===== src/rtl/seg_scan_mux.sv =====
// Four-digit multiplexed display scanner feeding a 7-segment decoder.
// Outputs are registered from next-state decode; value updates apply only at frame boundaries.
module seg_scan_mux #(
    parameter int DIV   = 50000,
    parameter int BLANK = 500
) (
    input  logic        clk,
    input  logic        rst_n,
    input  logic [15:0] value,
    input  logic        load,
    input  logic [3:0]  dp_mask,
    input  logic        lzb,
    output logic [3:0]  d,
    output logic [3:0]  an,
    output logic        dp,
    output logic        frame_tick
);

    localparam int              PW       = (DIV > 2) ? $clog2(DIV) : 1;
    localparam logic [PW-1:0]   PRE_LAST = PW'(DIV - 1);
    localparam logic [PW-1:0]   BLANK_P  = PW'(BLANK);

    logic [PW-1:0] r_pre;
    logic [1:0]    r_idx;
    logic [15:0]   r_act_val;
    logic [3:0]    r_act_dp;
    logic [15:0]   r_pend_val;
    logic [3:0]    r_pend_dp;
    logic          r_pend_v;

    logic          w_slot_end;
    logic          w_boundary;
    logic [PW-1:0] w_pre_nx;
    logic [1:0]    w_idx_nx;
    logic [15:0]   w_act_val_nx;
    logic [3:0]    w_act_dp_nx;
    logic [15:0]   w_pend_val_nx;
    logic [3:0]    w_pend_dp_nx;
    logic          w_pend_v_nx;
    logic          w_sup;
    logic          w_lit;
    logic [3:0]    w_an_nx;

    // Scan counters: prescaler wraps every DIV cycles and advances the digit index.
    always_comb begin
        w_slot_end = (r_pre == PRE_LAST);
        w_boundary = w_slot_end && (r_idx == 2'd3);
        w_pre_nx   = w_slot_end ? '0 : r_pre + PW'(1);
        w_idx_nx   = w_slot_end ? r_idx + 2'd1 : r_idx;
    end

    // A load landing exactly on the boundary bypasses the pending registers.
    always_comb begin
        w_act_val_nx  = r_act_val;
        w_act_dp_nx   = r_act_dp;
        w_pend_val_nx = r_pend_val;
        w_pend_dp_nx  = r_pend_dp;
        w_pend_v_nx   = r_pend_v;
        if (w_boundary) begin
            if (load) begin
                w_act_val_nx = value;
                w_act_dp_nx  = dp_mask;
                w_pend_v_nx  = 1'b0;
            end else if (r_pend_v) begin
                w_act_val_nx = r_pend_val;
                w_act_dp_nx  = r_pend_dp;
                w_pend_v_nx  = 1'b0;
            end
        end else if (load) begin
            w_pend_val_nx = value;
            w_pend_dp_nx  = dp_mask;
            w_pend_v_nx   = 1'b1;
        end
    end

    // Leading-zero suppression: digit idx is dark when it and every higher nibble are zero.
    always_comb begin
        w_sup = 1'b0;
        unique case (w_idx_nx)
            2'd0: w_sup = 1'b0;
            2'd1: w_sup = lzb && (w_act_val_nx[15:4] == 12'd0);
            2'd2: w_sup = lzb && (w_act_val_nx[15:8] == 8'd0);
            2'd3: w_sup = lzb && (w_act_val_nx[15:12] == 4'd0);
            default: w_sup = 1'b0;
        endcase
        w_lit   = (w_pre_nx >= BLANK_P) && !w_sup;
        w_an_nx = w_lit ? ~(4'b0001 << w_idx_nx) : 4'b1111;
    end

    always_ff @(posedge clk or negedge rst_n) begin
        if (!rst_n) begin
            r_pre      <= '0;
            r_idx      <= 2'd0;
            r_act_val  <= 16'd0;
            r_act_dp   <= 4'd0;
            r_pend_val <= 16'd0;
            r_pend_dp  <= 4'd0;
            r_pend_v   <= 1'b0;
            d          <= 4'd0;
            an         <= 4'b1111;
            dp         <= 1'b0;
            frame_tick <= 1'b0;
        end else begin
            r_pre      <= w_pre_nx;
            r_idx      <= w_idx_nx;
            r_act_val  <= w_act_val_nx;
            r_act_dp   <= w_act_dp_nx;
            r_pend_val <= w_pend_val_nx;
            r_pend_dp  <= w_pend_dp_nx;
            r_pend_v   <= w_pend_v_nx;
            d          <= w_act_val_nx[{w_idx_nx, 2'b00} +: 4];
            an         <= w_an_nx;
            dp         <= w_lit & w_act_dp_nx[w_idx_nx];
            frame_tick <= w_boundary;
        end
    end

endmodule

===== config.mk =====
export PLATFORM = asap7
export DESIGN_NAME = seg_scan_mux
export DESIGN_NICKNAME = d
export VERILOG_FILES = /design/src/rtl/seg_scan_mux.sv
export SDC_FILE = /design/constraint.sdc
export NUM_CORES = 1
export LEC_CHECK = 0
export ABC_CLOCK_PERIOD_IN_PS = 1830
export CAP_MARGIN = 20
export CORE_ASPECT_RATIO = 1.1
export CORE_MARGIN = 2
export CORE_UTILIZATION = 62
export CORNER = WC
export CTS_BUF_LIST = BUFx4_ASAP7_75t_R
export DETAILED_ROUTE_END_ITERATION = 10
export DONT_BUFFER_PORTS = 1
export GPL_TIMING_DRIVEN = 1
export PLACE_DENSITY = 0.8
export SETUP_SLACK_MARGIN = 30.0
export SYNTH_ARGS = -nofsm -noshare
export SYNTH_HDL_FRONTEND = slang
export SYNTH_SLANG_ARGS = --single-unit
export TNS_END_PERCENT = 1

===== constraint.sdc =====
# times in ps, capacitances in fF
create_clock -name clk -period 1830 [get_ports clk]
set_clock_uncertainty 20 [all_clocks]
set_input_delay 91.5 -clock clk [delete_from_list [all_inputs] [get_ports clk]]
set_output_delay 91.5 -clock clk [all_outputs]
set_load 2 [all_outputs]

* Word-level counts from Yosys, hierarchy flattened
Cells that the tools add are included.
Cells by class: add/sub/neg operators 2, order comparisons 2, eq/ne operators 5, shift-type cells 2, muxes and demuxes 14, bitwise logic cells 3, reductions and logical operators 12
Operator list (number):
- 2-to-1 mux 16 bit | 4
- adder 16 x 1 -> 16 bit (second input constant) | 1
- equality test 16 bit (second input constant) | 1
- greater-or-equal comparator 16 x 9 -> 1 bit (second input constant) | 1
- 2-to-1 mux 4 bit | 4
- indexed part select 16 x 5 -> 4 bit | 1
- logical NOT 12 bit | 1
- logical NOT 8 bit | 1
- equality test 2 bit (second input constant) | 3
- logical AND 1 bit | 5
- logical NOT 4 bit | 1
- inverter 4 bit | 1
- one-hot mux 1 bit (4 select lines) | 1
- left shift 1 x 2 -> 4 bit (first input constant) | 1
- less-than comparator 2 x 3 -> 1 bit (second input constant) | 1
- 2-to-1 mux 1 bit | 3
- adder 2 x 1 -> 2 bit (second input constant) | 1
- binary-select mux 1 bit (select 2 bit) | 1
- equality test 2 x 1 -> 1 bit (second input constant) | 1
- logical NOT 2 bit | 1
- 2-to-1 mux 2 bit | 1
- AND reduction 2 bit | 1
- nonzero test 2 bit | 1
- bitwise AND 1 bit | 1
- 2 further kinds | 2
Storage, ports and cells: bits in registers 69, output and inout port bits 10, word-level logic and storage cells 51

* Depth between registers and ports, before layout
Gate-level depths: netlist of the first run.
depth in word-level cells 9, gate-level depth with buffers 9

* Least setup slack after synthesis of the first run
Ideal clock, no wire load.
path kind flip-flop to flip-flop, start point register r_pre[0], end point register d[3], setup time 35.7 ps, arrival 568.6 ps, slack 1205.7 ps, stages on the path, launching flop included 9, path through DFFASRHQNx1 OR4x2 OR5x1 OR4x1 BUFx3 OR4x1 INVx1 OA31x2 AO221x1
Between the ends: longest elaborated chain between the ends 4
Ends and longest elaborated chain:
- from (decl) | line 23 | logic [PW-1:0] r_pre;
- from (signal assigned) | line 104 | r_pre <= w_pre_nx;
- equality test 16 bit (*) | line 46 | w_slot_end = (r_pre == PRE_LAST);
- logical AND 1 bit | line 47 | w_boundary = w_slot_end && (r_idx == 2'd3);
- 2-to-1 mux 16 bit | line 59 | if (w_boundary) begin
- indexed part select 16 x 5 -> 4 bit (*) | line 111 | d <= w_act_val_nx[{w_idx_nx, 2'b00} +: 4];
- to (signal assigned) | line 111
- to (decl) | line 13 | output logic [3:0] d,
Every way passes the cells marked *; elsewhere a longest branch is shown, timed or not. A chain may end at the register's enable or synchronous reset.

* Worst setup path in the final report of the first run
start point register r_pre[0], end point register an[3]
Between the ends: longest elaborated chain between the ends 9
Ends and longest elaborated chain:
- equality test 16 bit (*) | line 46
- logical AND 1 bit (*) | line 47
- 2-to-1 mux 16 bit (*) | line 59
- named net w_act_val_nx[13] | line 35 | logic [15:0] w_act_val_nx;
- logical NOT 12 bit, or another cell as far along | line 81 | 2'd1: w_sup = lzb && (w_act_val_nx[15:4] == 12'd0);
- logical AND 1 bit (on tied branches) | line 81, 82, 83
- one-hot mux 1 bit (4 select lines) (*) | line 79 | unique case (w_idx_nx)
- logical NOT 1 bit (*) | line 86 | w_lit = (w_pre_nx >= BLANK_P) && !w_sup;
- logical AND 1 bit (*) | line 86
- 2-to-1 mux 4 bit (*) | line 87 | w_an_nx = w_lit ? ~(4'b0001 << w_idx_nx) : 4'b1111;
- named net w_an_nx[3] | line 42 | logic [3:0] w_an_nx;
- to (signal assigned) | line 112 | an <= w_an_nx;
- to (decl) | line 14 | output logic [3:0] an,
The timed path passes the listed nets; every way through them passes the cells marked *.

==> results of run 1 <==
==> layout by cell type (no fill, tap or decap), types with 2 or more instances in the layout <==
cell type / instances
AND3x1_ASAP7_75t_R: 21
OA211x2_ASAP7_75t_R: 11
NOR2x1_ASAP7_75t_R: 16
INVx3_ASAP7_75t_R: 2
OR2x2_ASAP7_75t_R: 8
OR4x2_ASAP7_75t_R: 4
AOI211x1_ASAP7_75t_R: 5
AO31x2_ASAP7_75t_R: 3
AND5x1_ASAP7_75t_R: 8
AO22x1_ASAP7_75t_R: 7
OAI21x1_ASAP7_75t_R: 8
DFFASRHQNx1_ASAP7_75t_R: 69
AO221x1_ASAP7_75t_R: 6
AND4x1_ASAP7_75t_R: 11
TIEHIx1_ASAP7_75t_R: 69
NAND2x1_ASAP7_75t_R: 29
BUFx2_ASAP7_75t_R: 26
XNOR2x2_ASAP7_75t_R: 8
AND2x2_ASAP7_75t_R: 12
OR4x1_ASAP7_75t_R: 8
AO21x1_ASAP7_75t_R: 42
OR5x1_ASAP7_75t_R: 4
NAND3x1_ASAP7_75t_R: 3
OA21x2_ASAP7_75t_R: 13
OAI22x1_ASAP7_75t_R: 5
BUFx4_ASAP7_75t_R: 9
AOI22x1_ASAP7_75t_R: 4
INVx2_ASAP7_75t_R: 4
OR3x1_ASAP7_75t_R: 14
INVx1_ASAP7_75t_R: 64
OA31x2_ASAP7_75t_R: 2
==> cells by family after synthesis <==
kind of cell / Yosys count / share of synthesized area [%]
xor+xnor: 9 / 2.48
compound gates: 109 / 21.9
buf+inv: 83 / 7.52
other cells: 1 / 0.0752
simple gates: 141 / 23.1
flops: 69 / 45.0
==> worst max-delay path, stage by stage, from the launching register on <==
cell                     delay, ps
DFFASRHQNx1_ASAP7_75t_R        132
OR4x2_ASAP7_75t_R               92
OR5x1_ASAP7_75t_R               98
OR4x1_ASAP7_75t_R               64
BUFx2_ASAP7_75t_R               79
AO22x1_ASAP7_75t_R              66
AOI21x1_ASAP7_75t_R             33
AOI211x1_ASAP7_75t_R            47
OR4x2_ASAP7_75t_R               81
==> final cells by class <==
| class | instances | area [um^2] |
|---|---|---|
| multi-input combinational | 259 | 27.6 |
| fill | 468 | 26.4 |
| timing repair buffer | 27 | 2.07 |
| tap | 74 | 2.16 |
| clock buffer | 9 | 0.919 |
| tie | 69 | 3.02 |
| inverter | 65 | 2.86 |
| sequential | 69 | 26.2 |
| clock inverter | 7 | 0.510 |
==> worst max-delay path by stage <==
| stage | endpoint | slack (ps) |
|---|---|---|
| floorplan | d[3] | 1206 |
| global placement | an[3] | 1129 |
| detailed placement | an[3] | 1116 |
| CTS | an[3] | 1109 |
| global route | an[3] | 1086 |
| finish | an[3] | 1097 |
==> registers in the layout (all words and copies together), names as in the netlist <==
| signal | cells |
|---|---|
| an | 4 |
| dp | 1 |
| r_idx | 2 |
| r_pend_val | 16 |
| r_pend_v | 1 |
| r_act_val | 16 |
| r_act_dp | 4 |
| d | 4 |
| r_pre | 16 |
| frame_tick | 1 |
| r_pend_dp | 4 |
==> metal layers <==
metal  GRT usage [%]  vias up
M6                 0        0
M7                 0        -
M4              1.90       39
M2              17.9     2361
M1                 -     1550
M5              2.82        0
M3              16.0      344
==> through the flow <==
step	total power, mW	hold WS, ps	util [%]
after floorplan	0.0315	28.7	-
after global placement	0.0315	42.0	67.6
after detailed placement	0.0316	42.9	67.6
after CTS	0.0536	0.122	71.0
after global routing	0.0553	1.21	71.2
final	0.0538	6.21	71.2
==> power groups by stage <==
stage | combinational (mW) | sequential, mW | clock, mW
2_1_floorplan | 0.00463 | 0.0269 | 0
3_3_place_gp | 0.00458 | 0.0269 | 0
3_5_place_dp | 0.00462 | 0.0270 | 0
4_1_cts | 0.00608 | 0.0263 | 0.0212
5_1_grt | 0.00658 | 0.0263 | 0.0225
6_report | 0.00621 | 0.0263 | 0.0213
==> repair_timing <==
action | in CTS | in global routing
hold buffers | 23 | 2
endpoints found under the hold margin | 90 | 2
endpoints found under the setup margin | 0 | 0
setup buffers | 0 | 0
==> out/results.env, run 1 <==
RUN_STATUS='finished clean'
DP_HPWL_UM=869
TIMING.FINAL.MAX_SLEW_VIOLATIONS=0
GLOBAL_ROUTE.USAGE.TOTAL_PCT=7.91
TIMING.FINAL.WS_SETUP_PS=1097
CLKSINKCOUNT=69
WORST_SLEW_PIN_SLEW_PS=222
DETAIL_ROUTE.WIRELENGTH.M2_UM=403
SETUP_VIOL=0
NETLIST.AREA_LEADER.SHARE_PCT=45.0
TOTAL_LEAKAGE_POWER_nW=640
POWER.COMBINATIONAL.FRACTION_PCT=11.6
FINALCRITICALPERIOD_PS=733
SYNTHCELLS=412
POWER_FRAC_SEQ_PCT=48.8
UNREPAIRED_SETUP_ENDPOINTS_AFTER_GLOBAL_ROUTING='no'
HIGHEST-SIGNAL-LAYER='M5'
TIMING.REG2REG.SETUP_SLACK_PS=1097
IOPINCOUNT=34
M4ROUTEDLENGTH_UM=164
AREAGROWTHSYNTHTOFINISH_PCT=12.2
TIMING.HOLD.WORST_PATH_DEPTH=2
PORT_BUFFERS=0
SYNTH_SEQ_CELLS=69
TOTALNEGATIVESETUPSLACK_PS=0
WORST_IR_DROP_VDD_uV=381
INTERNAL_POWER_mW=0.0360
SYNTH_SEQ_AREA_SHARE_PCT=45.0
CLOCK_TREE.ROOT_CELL='BUFx4_ASAP7_75t_R'
SYNTH.MOST_COMMON_CELL='DFFASRHQNx1_ASAP7_75t_R'
SYNTH-WARNING-COUNT=1
FINAL-INSTANCE-COUNT-EXCL-FILL=579
CRITPATHLAUNCH='r_pre[0]'
CRIT_TYPE='reg -> reg'
PLACED_CELLS=538
ROUTED-WL-M3_UM=603
ANTENNA_VIOLATING_NETS_POST_ROUTE=0
INITIAL_STANDARD_CELL_UTILIZATION_OF_THE_CORE_PCT=63.5
CTS.REPORTEDPATHS.CLKPINSLEW_PS=36
INITIALDRTVIOLATIONCOUNT=159
DESIGN.DIE.AREA_UM2=187
P_PER_AREA_mW_PER_MM2=823
DIE_WD_UM=13.2
CRIT-REG2REG-LAUNCH='r_pre[0]'
NET-SWITCHING-POWER_mW=0.0171
GRT_PASS1_WL_MM=1.92
SYNTH.TOP_CELLS.BY_AREA='DFFASRHQNx1_ASAP7_75t_R 45%, AO21x1_ASAP7_75t_R 6.3%, INVx1_ASAP7_75t_R 4.8%'
POST_SYNTH_MOST_FREQUENT_CELLS='69 x DFFASRHQNx1_ASAP7_75t_R, 64 x INVx1_ASAP7_75t_R, 42 x AO21x1_ASAP7_75t_R'
TIMING.HOLD.WORST.START='value[0]'
CORE_UM2=91.7
FIRST_GLOBAL_VIAS=3820
DRT_FIRST_PASS_ITERS=4
WORSTREG2REGEND='an[3]'
STD_CELL_ROWS=37
SYNTH.AVG_CELL_AREA_UM2=0.141
ROUTED-VIA-COUNT=4294
POWER_SWITCHING_SHARE_PCT=31.8
GRT_REMAINING_OVERFLOW=0
FINALINSTANCEAREA_UM2=65.3
SHARE_OF_POST_ROUTE_CELLS_WITH_DRIVE_STRENGTH_ABOVE_1_PCT=21.6
WORSTSETUPSTARTPOINTTYPE='flip-flop'
SHARE_CLK_OF_TOTAL_POWER_PCT=39.6
SYNTH_ASYNC_SR_FLOP_SHARE_PCT=100
ROUTE.DETAILED.DRC=0
FF2FF_PATH_DEPTH=8
SYNTH_FF_TYPE='DFFASRHQNx1_ASAP7_75t_R'
MIN_PERIOD_OVER_PERIOD_PCT=40.1
SLEW_HEADROOM_PCT=30.5
MAXCLOCKFREQUENCY_MHz=1360
CRITICAL_PATH_REQUIRED_PS=1895
DIE_HEIGHT_UM=14.2
CTSLONGESTPATHBUFFERS=2
MIN-DELAY-PATH-CLASS='in -> reg'
YS_TYPES=39
WORSTSKEWPAIRLATENCY_PS=93
DETAIL_ROUTE.WIRELENGTH_MM=1.22
WORST_HOLD_PATH.ENDPOINT='r_pend_val[0]'
DRV_CAP=0
MAX_FO_CRITICAL_PATH=31
CTS_MAX_LEVEL=3
WORST_EP_ARRIVAL_TIME_PS=798
SYNTHESIS.AREA_UM2=58.2
YOSYS.AREA.TOP_TYPE='DFFASRHQNx1_ASAP7_75t_R'
VIA_PER_INST=7.42
FINAL_HOLD_VIOL_COUNT=0
TRITONCTS='built'
AREA_AFTER_DETAILED_PLACEMENT_UM2=62.0
NNETSFINAL=524
ANTENNA_DIODE_COUNT=0
GRT_START_MAX_NET_PINS=70
TRITONCTS.NUM_BUFFERS=9
DETAIL_ROUTED_NET_LENGTH_PER_STANDARD_CELL_UM=2.10
PLACEMENT_SETUP_SLACK_PS=1116
WORSTSETUPENDPOINTTYPE='flip-flop'
GP_CONGESTION=0.598
(Power assumes the default switching activity.)
==> run 2: changes to the inputs <==
--- a/config.mk
+++ b/config.mk
@@ -5,7 +5,8 @@
 export SDC_FILE = /design/constraint.sdc
 export NUM_CORES = 1
 export LEC_CHECK = 0
-export ABC_CLOCK_PERIOD_IN_PS = 1830
+export ABC_AREA = 1
+export ABC_CLOCK_PERIOD_IN_PS = 765
 export CAP_MARGIN = 20
 export CORE_ASPECT_RATIO = 1.1
 export CORE_MARGIN = 2
==> constraint.sdc (replaced) <==
# times in ps, capacitances in fF
create_clock -name clk -period 765 [get_ports clk]
set_clock_uncertainty 20 [all_clocks]
set_input_delay 38.25 -clock clk [delete_from_list [all_inputs] [get_ports clk]]
set_output_delay 38.25 -clock clk [all_outputs]
set_load 2 [all_outputs]
==> out/results.env, run 2 <==
WORSTSKEWPAIRLATENCY_PS=91  # -2 ps
CTSLONGESTPATHBUFFERS=2  # unchanged
STD_CELL_ROWS=38  # +2.7%
MIN-DELAY-PATH-CLASS='in -> reg'
P_PER_AREA_mW_PER_MM2=1800  # +120%
SYNTH_FF_TYPE='DFFASRHQNx1_ASAP7_75t_R'
DRT_FIRST_PASS_ITERS=3  # -1
CPMOSTUSEDCELL='NOR2x1_ASAP7_75t_R'
POST_SYNTH_MOST_FREQUENT_CELLS='77 x NOR2x1_ASAP7_75t_R, 69 x DFFASRHQNx1_ASAP7_75t_R, 62 x NAND2x1_ASAP7_75t_R'
WORST_SLEW_PIN_SLEW_PS=205  # -17.1 ps
CTS_MAX_LEVEL=3  # unchanged
ANTENNA_VIOLATING_NETS_POST_ROUTE=0  # unchanged
SETUP_VIOL=0  # unchanged
DESIGN.DIE.AREA_UM2=200  # +6.8%
MAXCLOCKFREQUENCY_MHz=1490  # +8.9%
SYNTH-WARNING-COUNT=1  # unchanged
FINALCRITICALPERIOD_PS=673  # -59.8 ps
NNETSFINAL=620  # +18%
WORSTSETUPENDPOINTTYPE='flip-flop'
FINAL_COMMON_CELL='NOR2x1_ASAP7_75t_R'
SYNTH_SEQ_CELLS=69  # unchanged
DETAIL_ROUTED_NET_LENGTH_PER_STANDARD_CELL_UM=1.81  # -14%
WORST_IR_DROP_VDD_uV=1070  # +180%
TRITONCTS.NUM_BUFFERS=9  # unchanged
ROUTE.DETAILED.DRC=0  # unchanged
GRT_REMAINING_OVERFLOW=0  # unchanged
PORT_BUFFERS=0  # unchanged
TOTALNEGATIVESETUPSLACK_PS=0  # unchanged
GLOBAL_ROUTE.USAGE.TOTAL_PCT=7.68  # -0.23 points
ROUTED-VIA-COUNT=4310  # +0.37%
LARGEST_REGISTERS='r_act_val (16), r_pend_val (16), r_pre (16)'
AREAGROWTHSYNTHTOFINISH_PCT=15.8
SYNTHESIS.AREA_UM2=63.8  # +9.6%
INITIALDRTVIOLATIONCOUNT=75  # -53%
VIA_PER_INST=6.38  # -14%
SYNTH.MOST_COMMON_CELL='NOR2x1_ASAP7_75t_R'
MAX_FO_CRITICAL_PATH=32  # +3.2%
FIRST_GLOBAL_VIAS=4124  # +8.0%
CTS.REPORTEDPATHS.CLKPINSLEW_PS=33  # -3 ps
FINAL_HOLD_VIOL_COUNT=0  # unchanged
DP_HPWL_UM=876  # +0.72%
CRIT_TYPE='reg -> reg'
CRITPATHSLOWESTCELL='DFFASRHQNx1_ASAP7_75t_R'
GP_CONGESTION=0.594  # -0.80%
SLEW_HEADROOM_PCT=35.8  # +5.4 points
LAYOUT_COMMON_CELLS='77 x NOR2x1_ASAP7_75t_R, 69 x DFFASRHQNx1_ASAP7_75t_R, 69 x TIEHIx1_ASAP7_75t_R, 67 x BUFx2_ASAP7_75t_R, 62 x NAND2x1_ASAP7_75t_R'
CLKSINKCOUNT=69  # unchanged
WORST_EP_ARRIVAL_TIME_PS=714  # -84 ps
WORSTSETUPSTARTPOINTTYPE='flip-flop'
SYNTH.AVG_CELL_AREA_UM2=0.136  # -3.9%
CORE_UM2=98.6  # +7.5%
DIE_WD_UM=13.7  # +3.3%
UNREPAIRED_SETUP_ENDPOINTS_AFTER_GLOBAL_ROUTING='no'
DIE_HEIGHT_UM=14.6  # +3.4%
DRV_CAP=0  # unchanged
MIN_PERIOD_OVER_PERIOD_PCT=88.0  # +48 points
FINALCOREUTILIZATION_PCT=74.9  # +3.7 points
NETLIST.AREA_LEADER.SHARE_PCT=41.0  # -3.9 points
IOPINCOUNT=34  # unchanged
SYNTHCELLS=470  # +14%
GRT_START_MAX_NET_PINS=70  # unchanged
INITIAL_STANDARD_CELL_UTILIZATION_OF_THE_CORE_PCT=64.7  # +1.2 points
GRT_PASS1_WL_MM=1.98  # +3.0%
ANTENNA_DIODE_COUNT=0  # unchanged
CRITICAL_PATH_REQUIRED_PS=806  # -1089 ps
TIMING.FINAL.MAX_SLEW_VIOLATIONS=0  # unchanged
CP_CELL_SEQUENCE='NOR2x1 -> INVx1 -> NOR2x2 -> NOR2x1 -> BUFx6f -> AO21x1 -> BUFx2'
SHARE_OF_POST_ROUTE_CELLS_WITH_DRIVE_STRENGTH_ABOVE_1_PCT=24.5  # +2.9 points
TRITONCTS='built'
FILLERINSTANCES=496  # +6.0%
DETAIL_ROUTE.WIRELENGTH_MM=1.22  # +0.25%
SYNTH_SEQ_AREA_SHARE_PCT=41.0  # -3.9 points
YOSYS.AREA.TOP_TYPE='DFFASRHQNx1_ASAP7_75t_R'
SYNTH.TOP_CELLS.BY_AREA='DFFASRHQNx1_ASAP7_75t_R 41%, NOR2x1_ASAP7_75t_R 11%, NAND2x1_ASAP7_75t_R 8.5%'
TOTAL_LEAKAGE_POWER_nW=741  # +16%
SYNTH_ASYNC_SR_FLOP_SHARE_PCT=100  # unchanged
RUN_STATUS='finished clean'
FF2FF_PATH_DEPTH=7  # -1
CRITPATHMAXSTAGEDELAY_PS=126  # -7 ps
YS_TYPES=27  # -31%
CLOCK_TREE.ROOT_CELL='BUFx4_ASAP7_75t_R'
TIMING.HOLD.WORST_PATH_DEPTH=3  # +1
==> run 2: cell type report <==
cell class	count	area (um^2)	area share, %
tap	76	2.22	3.00
timing repair buffer	70	5.38	7.28
sequential	69	26.2	35.4
clock inverter	3	0.190	0.257
tie	69	3.02	4.09
clock buffer	12	1.22	1.66
multi-input combinational	322	33.3	45.0
inverter	55	2.42	3.28
==> run 2: power by group <==
| part | total (mW) | switching, mW | internal [mW] |
|---|---|---|---|
| registers | 0.0613 | 0.00188 | 0.0593 |
| logic | 0.0211 | 0.0108 | 0.00977 |
| clock network | 0.0504 | 0.0275 | 0.0229 |
==> run 2: cells by family after synthesis <==
| kind of cell | share of synthesized area, % |
|---|---|
| simple gates | 29.9 |
| compound gates | 20.2 |
| buf+inv | 6.79 |
| flops | 41.0 |
| xor+xnor | 2.01 |
| other cells | 0.0686 |
==> run 2: routing by layer <==
metal	part of all wire (%)	routed length [um]	vias up	track usage (%)
M4	8.0	98	37	1.77
M5	3.7	45	0	2.57
M7	0	0	-	0
M3	54	665	213	17.1
M1	-	-	1668	-
M2	34	412	2392	15.6
M6	0	0	0	0
==> run 2: final timing paths <==
path / from / to / slack, ps
max: r_idx[0] / r_pend_val[9] / 92
min: load / r_act_val[12] / 8
max reg2reg: r_idx[0] / r_pend_val[9] / 92
min reg2reg: r_pre[0] / r_pre[0] / 70
max in group asynchronous: rst_n / an[2] / 623
min in group asynchronous: rst_n / r_pend_val[8] / 19
==> run 2: metrics by stage <==
stage | area (um^2) | cells | hold WS, ps | setup slack [ps] | total power [mW]
after floorplan | 66.8 | 538 | -24.6 | 210 | 0.0749
after global placement | 67.4 | 594 | -13.2 | 140 | 0.0749
after detailed placement | 67.4 | 594 | -10.9 | 133 | 0.0751
after CTS | 73.8 | 675 | 0.127 | 105 | 0.133
after global routing | 73.9 | 676 | 2.84 | 61.3 | 0.138
final | 73.9 | 676 | 8.35 | 91.8 | 0.133
==> run 2: worst max-delay path, delay by kind of cell, from the launching register on <==
kind,cells,cell delay [ps]
AO/OA/AOI/OAI,1,45
buffers and inverters,3,190
flip-flops,1,126
AND/OR/NAND/NOR,3,242
==> run 2: repair_timing <==
item / CTS / global route
setup buffers: 0 / 0
hold buffers: 66 / 1
endpoints found under the hold margin: 115 / 18
==> run 3: changes to the inputs <==
--- a/config.mk
+++ b/config.mk
@@ -6,13 +6,14 @@
 export NUM_CORES = 1
 export LEC_CHECK = 0
 export ABC_AREA = 1
-export ABC_CLOCK_PERIOD_IN_PS = 765
+export ABC_CLOCK_PERIOD_IN_PS = 620
 export CAP_MARGIN = 20
 export CORE_ASPECT_RATIO = 1.1
 export CORE_MARGIN = 2
 export CORE_UTILIZATION = 62
 export CORNER = WC
 export CTS_BUF_LIST = BUFx4_ASAP7_75t_R
+export CTS_CLUSTER_DIAMETER = 20
 export DETAILED_ROUTE_END_ITERATION = 10
 export DONT_BUFFER_PORTS = 1
 export GPL_TIMING_DRIVEN = 1
==> constraint.sdc (replaced) <==
# times in ps, capacitances in fF
create_clock -name clk -period 620 [get_ports clk]
set_clock_uncertainty 20 [all_clocks]
set_input_delay 31 -clock clk [delete_from_list [all_inputs] [get_ports clk]]
set_output_delay 31 -clock clk [all_outputs]
set_load 2 [all_outputs]
==> out/results.env, run 3 (same netlist as run 2, synthesis figures left out) <==
TOTALNEGATIVESETUPSLACK_PS=0  # unchanged
MAX_FO_CRITICAL_PATH=6  # -81%
WORSTSETUPENDPOINTTYPE='flip-flop'
CLOCK_TREE.ROOT_CELL='BUFx4_ASAP7_75t_R'
INITIAL_STANDARD_CELL_UTILIZATION_OF_THE_CORE_PCT=64.7  # unchanged
SLEW_HEADROOM_PCT=50.1  # +14 points
GP_CONGESTION=0.565  # -4.8%
CORE_UM2=98.6  # unchanged
SHARE_OF_POST_ROUTE_CELLS_WITH_DRIVE_STRENGTH_ABOVE_1_PCT=29.2  # +4.7 points
FINAL_COMMON_CELL='BUFx2_ASAP7_75t_R'
ROUTE.DETAILED.DRC=0  # unchanged
POWER_SWITCHING_SHARE_PCT=31.9  # +1.6 points
CTS.REPORTEDPATHS.CLKPINSLEW_PS=35  # +2 ps
WORSTSKEWPAIRLATENCY_PS=92  # +2 ps
NET-SWITCHING-POWER_mW=0.0518  # +29%
CRITPATHSLOWESTCELL='DFFASRHQNx1_ASAP7_75t_R'
DETAIL_ROUTED_NET_LENGTH_PER_STANDARD_CELL_UM=1.82  # +0.49%
ROUTED-VIA-COUNT=4506  # +4.5%
FINAL_HOLD_VIOL_COUNT=0  # unchanged
INTERNAL_POWER_mW=0.110  # +20%
GLOBAL_ROUTE.USAGE.TOTAL_PCT=8.02  # +0.35 points
CRIT-REG2REG-LAUNCH='r_pre[0]'
CRITICAL_PATH_DEPTH=10  # +3
GRT_PASS1_WL_MM=2.05  # +3.5%
P_PER_AREA_mW_PER_MM2=2120  # +18%
DIE_HEIGHT_UM=14.6  # unchanged
FINALCRITICALPERIOD_PS=567  # -107 ps
SHARE_CLK_OF_TOTAL_POWER_PCT=37.5  # -0.4 points
TIMING.HOLD.WORST.START='value[12]'
CRITPATHMAXSTAGEDELAY_PS=113  # -12 ps
DIE_WD_UM=13.7  # unchanged
LAYOUT_COMMON_CELLS='100 x BUFx2_ASAP7_75t_R, 78 x NOR2x1_ASAP7_75t_R, 69 x DFFASRHQNx1_ASAP7_75t_R, 69 x TIEHIx1_ASAP7_75t_R, 60 x NAND2x1_ASAP7_75t_R'
WORSTSETUPSTARTPOINTTYPE='flip-flop'
WORSTREG2REGEND='an[1]'
FF2FF_PATH_DEPTH=10  # +3
DRT_FIRST_PASS_ITERS=4  # +1
TIMING.FINAL.MAX_SLEW_VIOLATIONS=0  # unchanged
GRT_REMAINING_OVERFLOW=0  # unchanged
WORST_EP_ARRIVAL_TIME_PS=603  # -111 ps
CTS_MAX_LEVEL=3  # unchanged
WORST_IR_DROP_VDD_uV=1240  # +16%
INITIALDRTVIOLATIONCOUNT=142  # +89%
STD_CELL_ROWS=38  # unchanged
FILLERINSTANCES=456  # -8.1%
WORST_HOLD_PATH.ENDPOINT='r_pend_val[12]'
GRT_START_MAX_NET_PINS=70  # unchanged
CRITICAL_PATH_REQUIRED_PS=656  # -150 ps
CLKSINKCOUNT=69  # unchanged
SETUP_VIOL=0  # unchanged
AREAGROWTHSYNTHTOFINISH_PCT=20.4
WORST_SLEW_PIN_SLEW_PS=160  # -45.8 ps
DETAIL_ROUTE.WIRELENGTH_MM=1.30  # +6.1%
ANTENNA_DIODE_COUNT=0  # unchanged
MIN_PERIOD_OVER_PERIOD_PCT=91.4  # +3.4 points
DESIGN.DIE.AREA_UM2=200  # unchanged
VIA_PER_INST=6.31  # -1.0%
TIMING.HOLD.WORST_PATH_DEPTH=4  # +1
MIN-DELAY-PATH-CLASS='in -> reg'
UNREPAIRED_SETUP_ENDPOINTS_AFTER_GLOBAL_ROUTING='no'
CTSLONGESTPATHBUFFERS=2  # unchanged
POWER_FRAC_SEQ_PCT=46.5  # +0.3 points
CPMOSTUSEDCELL='NOR2x1_ASAP7_75t_R'
DRV_CAP=0  # unchanged
TIMING.REG2REG.SETUP_SLACK_PS=53  # -38 ps
WORST_PATH_DOMINANT_CELL_FAMILY='simple AND/OR/NAND/NOR gates'
TRITONCTS.NUM_BUFFERS=9  # unchanged
FIRST_GLOBAL_VIAS=4258  # +3.2%
LARGEST_REGISTERS='r_act_val (16), r_pend_val (16), r_pre (16)'
PORT_BUFFERS=0  # unchanged
MAXCLOCKFREQUENCY_MHz=1770  # +19%
CRIT_TYPE='reg -> reg'
TRITONCTS='built'
IOPINCOUNT=34  # unchanged
NNETSFINAL=657  # +6.0%
FINALCOREUTILIZATION_PCT=77.9  # +3.0 points
CRITPATHBUFINV=0  # -3
TOTAL_LEAKAGE_POWER_nW=799  # +7.8%
DP_HPWL_UM=897  # +2.4%
ANTENNA_VIOLATING_NETS_POST_ROUTE=0  # unchanged
RUN_STATUS='finished clean'
POWER.COMBINATIONAL.FRACTION_PCT=16.0  # about the same
CP_CELL_SEQUENCE='NOR2x2 -> NAND2x2 -> NOR2x1 -> NAND3x1 -> OAI21x1 -> NOR2x1 -> AOI21x1 -> NOR2x1 -> AOI21x1 -> NAND2x1'
## run 3: cell types whose count changed in the layout (fill, tap and decap cells not counted), moves of 2 or more
cell                 before  now
NAND2x2_ASAP7_75t_R       5    7
INVx2_ASAP7_75t_R         3    6
BUFx2_ASAP7_75t_R        67  100
BUFx3_ASAP7_75t_R         0    2
BUFx4_ASAP7_75t_R        12   10
NAND2x1_ASAP7_75t_R      62   60
## run 3: through the flow
step | hold slack, ps | total power [mW] | setup WS (ps) | instances | cell area [um^2]
2_1_floorplan | -31.8 | 0.0922 | 64.9 | 538 | 66.8
6_report | 4.78 | 0.163 | 53.4 | 714 | 76.8
3_5_place_dp | -18.5 | 0.0926 | 31.8 | 601 | 67.9
4_1_cts | 0.0923 | 0.162 | 37.1 | 695 | 75.1
3_3_place_gp | -18.6 | 0.0924 | 41.6 | 601 | 67.9
5_1_grt | 0.300 | 0.168 | 30.1 | 714 | 76.8
## run 3: final cells by class
class | instances | area, um^2 | share of cell area [%]
multi-input combinational | 323 | 33.5 | 43.6
sequential | 69 | 26.2 | 34.1
timing repair buffer | 106 | 8.11 | 10.6
tie | 69 | 3.02 | 3.93
inverter | 55 | 2.42 | 3.15
tap | 76 | 2.22 | 2.89
clock buffer | 10 | 1.02 | 1.33
clock inverter | 6 | 0.379 | 0.494
## run 3: routing by layer
metal | routed length [um] | global-route usage [%] | share of wire (%)
M2 | 421 | 16.0 | 32
M3 | 719 | 18.1 | 55
M7 | 0 | 0 | 0
M6 | 0 | 0 | 0
M5 | 52 | 2.89 | 4.0
M4 | 102 | 1.77 | 7.9
## run 3: worst register-to-register path: stages (launching register included)
cell and delay (ps):
DFFASRHQNx1_ASAP7_75t_R 113, NOR2x2_ASAP7_75t_R 43, NAND2x2_ASAP7_75t_R 46, NOR2x1_ASAP7_75t_R 43, NAND3x1_ASAP7_75t_R 80, OAI21x1_ASAP7_75t_R 50
NOR2x1_ASAP7_75t_R 30, AOI21x1_ASAP7_75t_R 30, NOR2x1_ASAP7_75t_R 25, AOI21x1_ASAP7_75t_R 27, NAND2x1_ASAP7_75t_R 24
## run 3: power groups by stage
| stage | Combinational, mW | Sequential [mW] | Clock (mW) |
|---|---|---|---|
| 2_1_floorplan | 0.0151 | 0.0771 | 0 |
| 3_3_place_gp | 0.0149 | 0.0775 | 0 |
| 3_5_place_dp | 0.0151 | 0.0775 | 0 |
| 4_1_cts | 0.0251 | 0.0756 | 0.0615 |
| 5_1_grt | 0.0274 | 0.0757 | 0.0651 |
| 6_report | 0.0261 | 0.0756 | 0.0609 |
## run 3: worst max-delay path by stage
stage             start     to  slack, ps
6_report       r_pre[0]  an[1]         53
5_1_grt        r_pre[0]  an[2]         30
4_1_cts        r_pre[0]  an[2]         37
3_5_place_dp   r_pre[4]  an[2]         32
3_3_place_gp   r_pre[4]  an[1]         42
2_1_floorplan  r_pre[5]  an[3]         65
## run 3: repair_timing
action / in CTS / in global routing
setup buffers: 2 / 14
cloned: 0 / 1
pin swaps: 0 / 3
hold buffers: 76 / 4
endpoints found under the setup margin: 2 / 21
hold endpoints to repair: 117 / 4
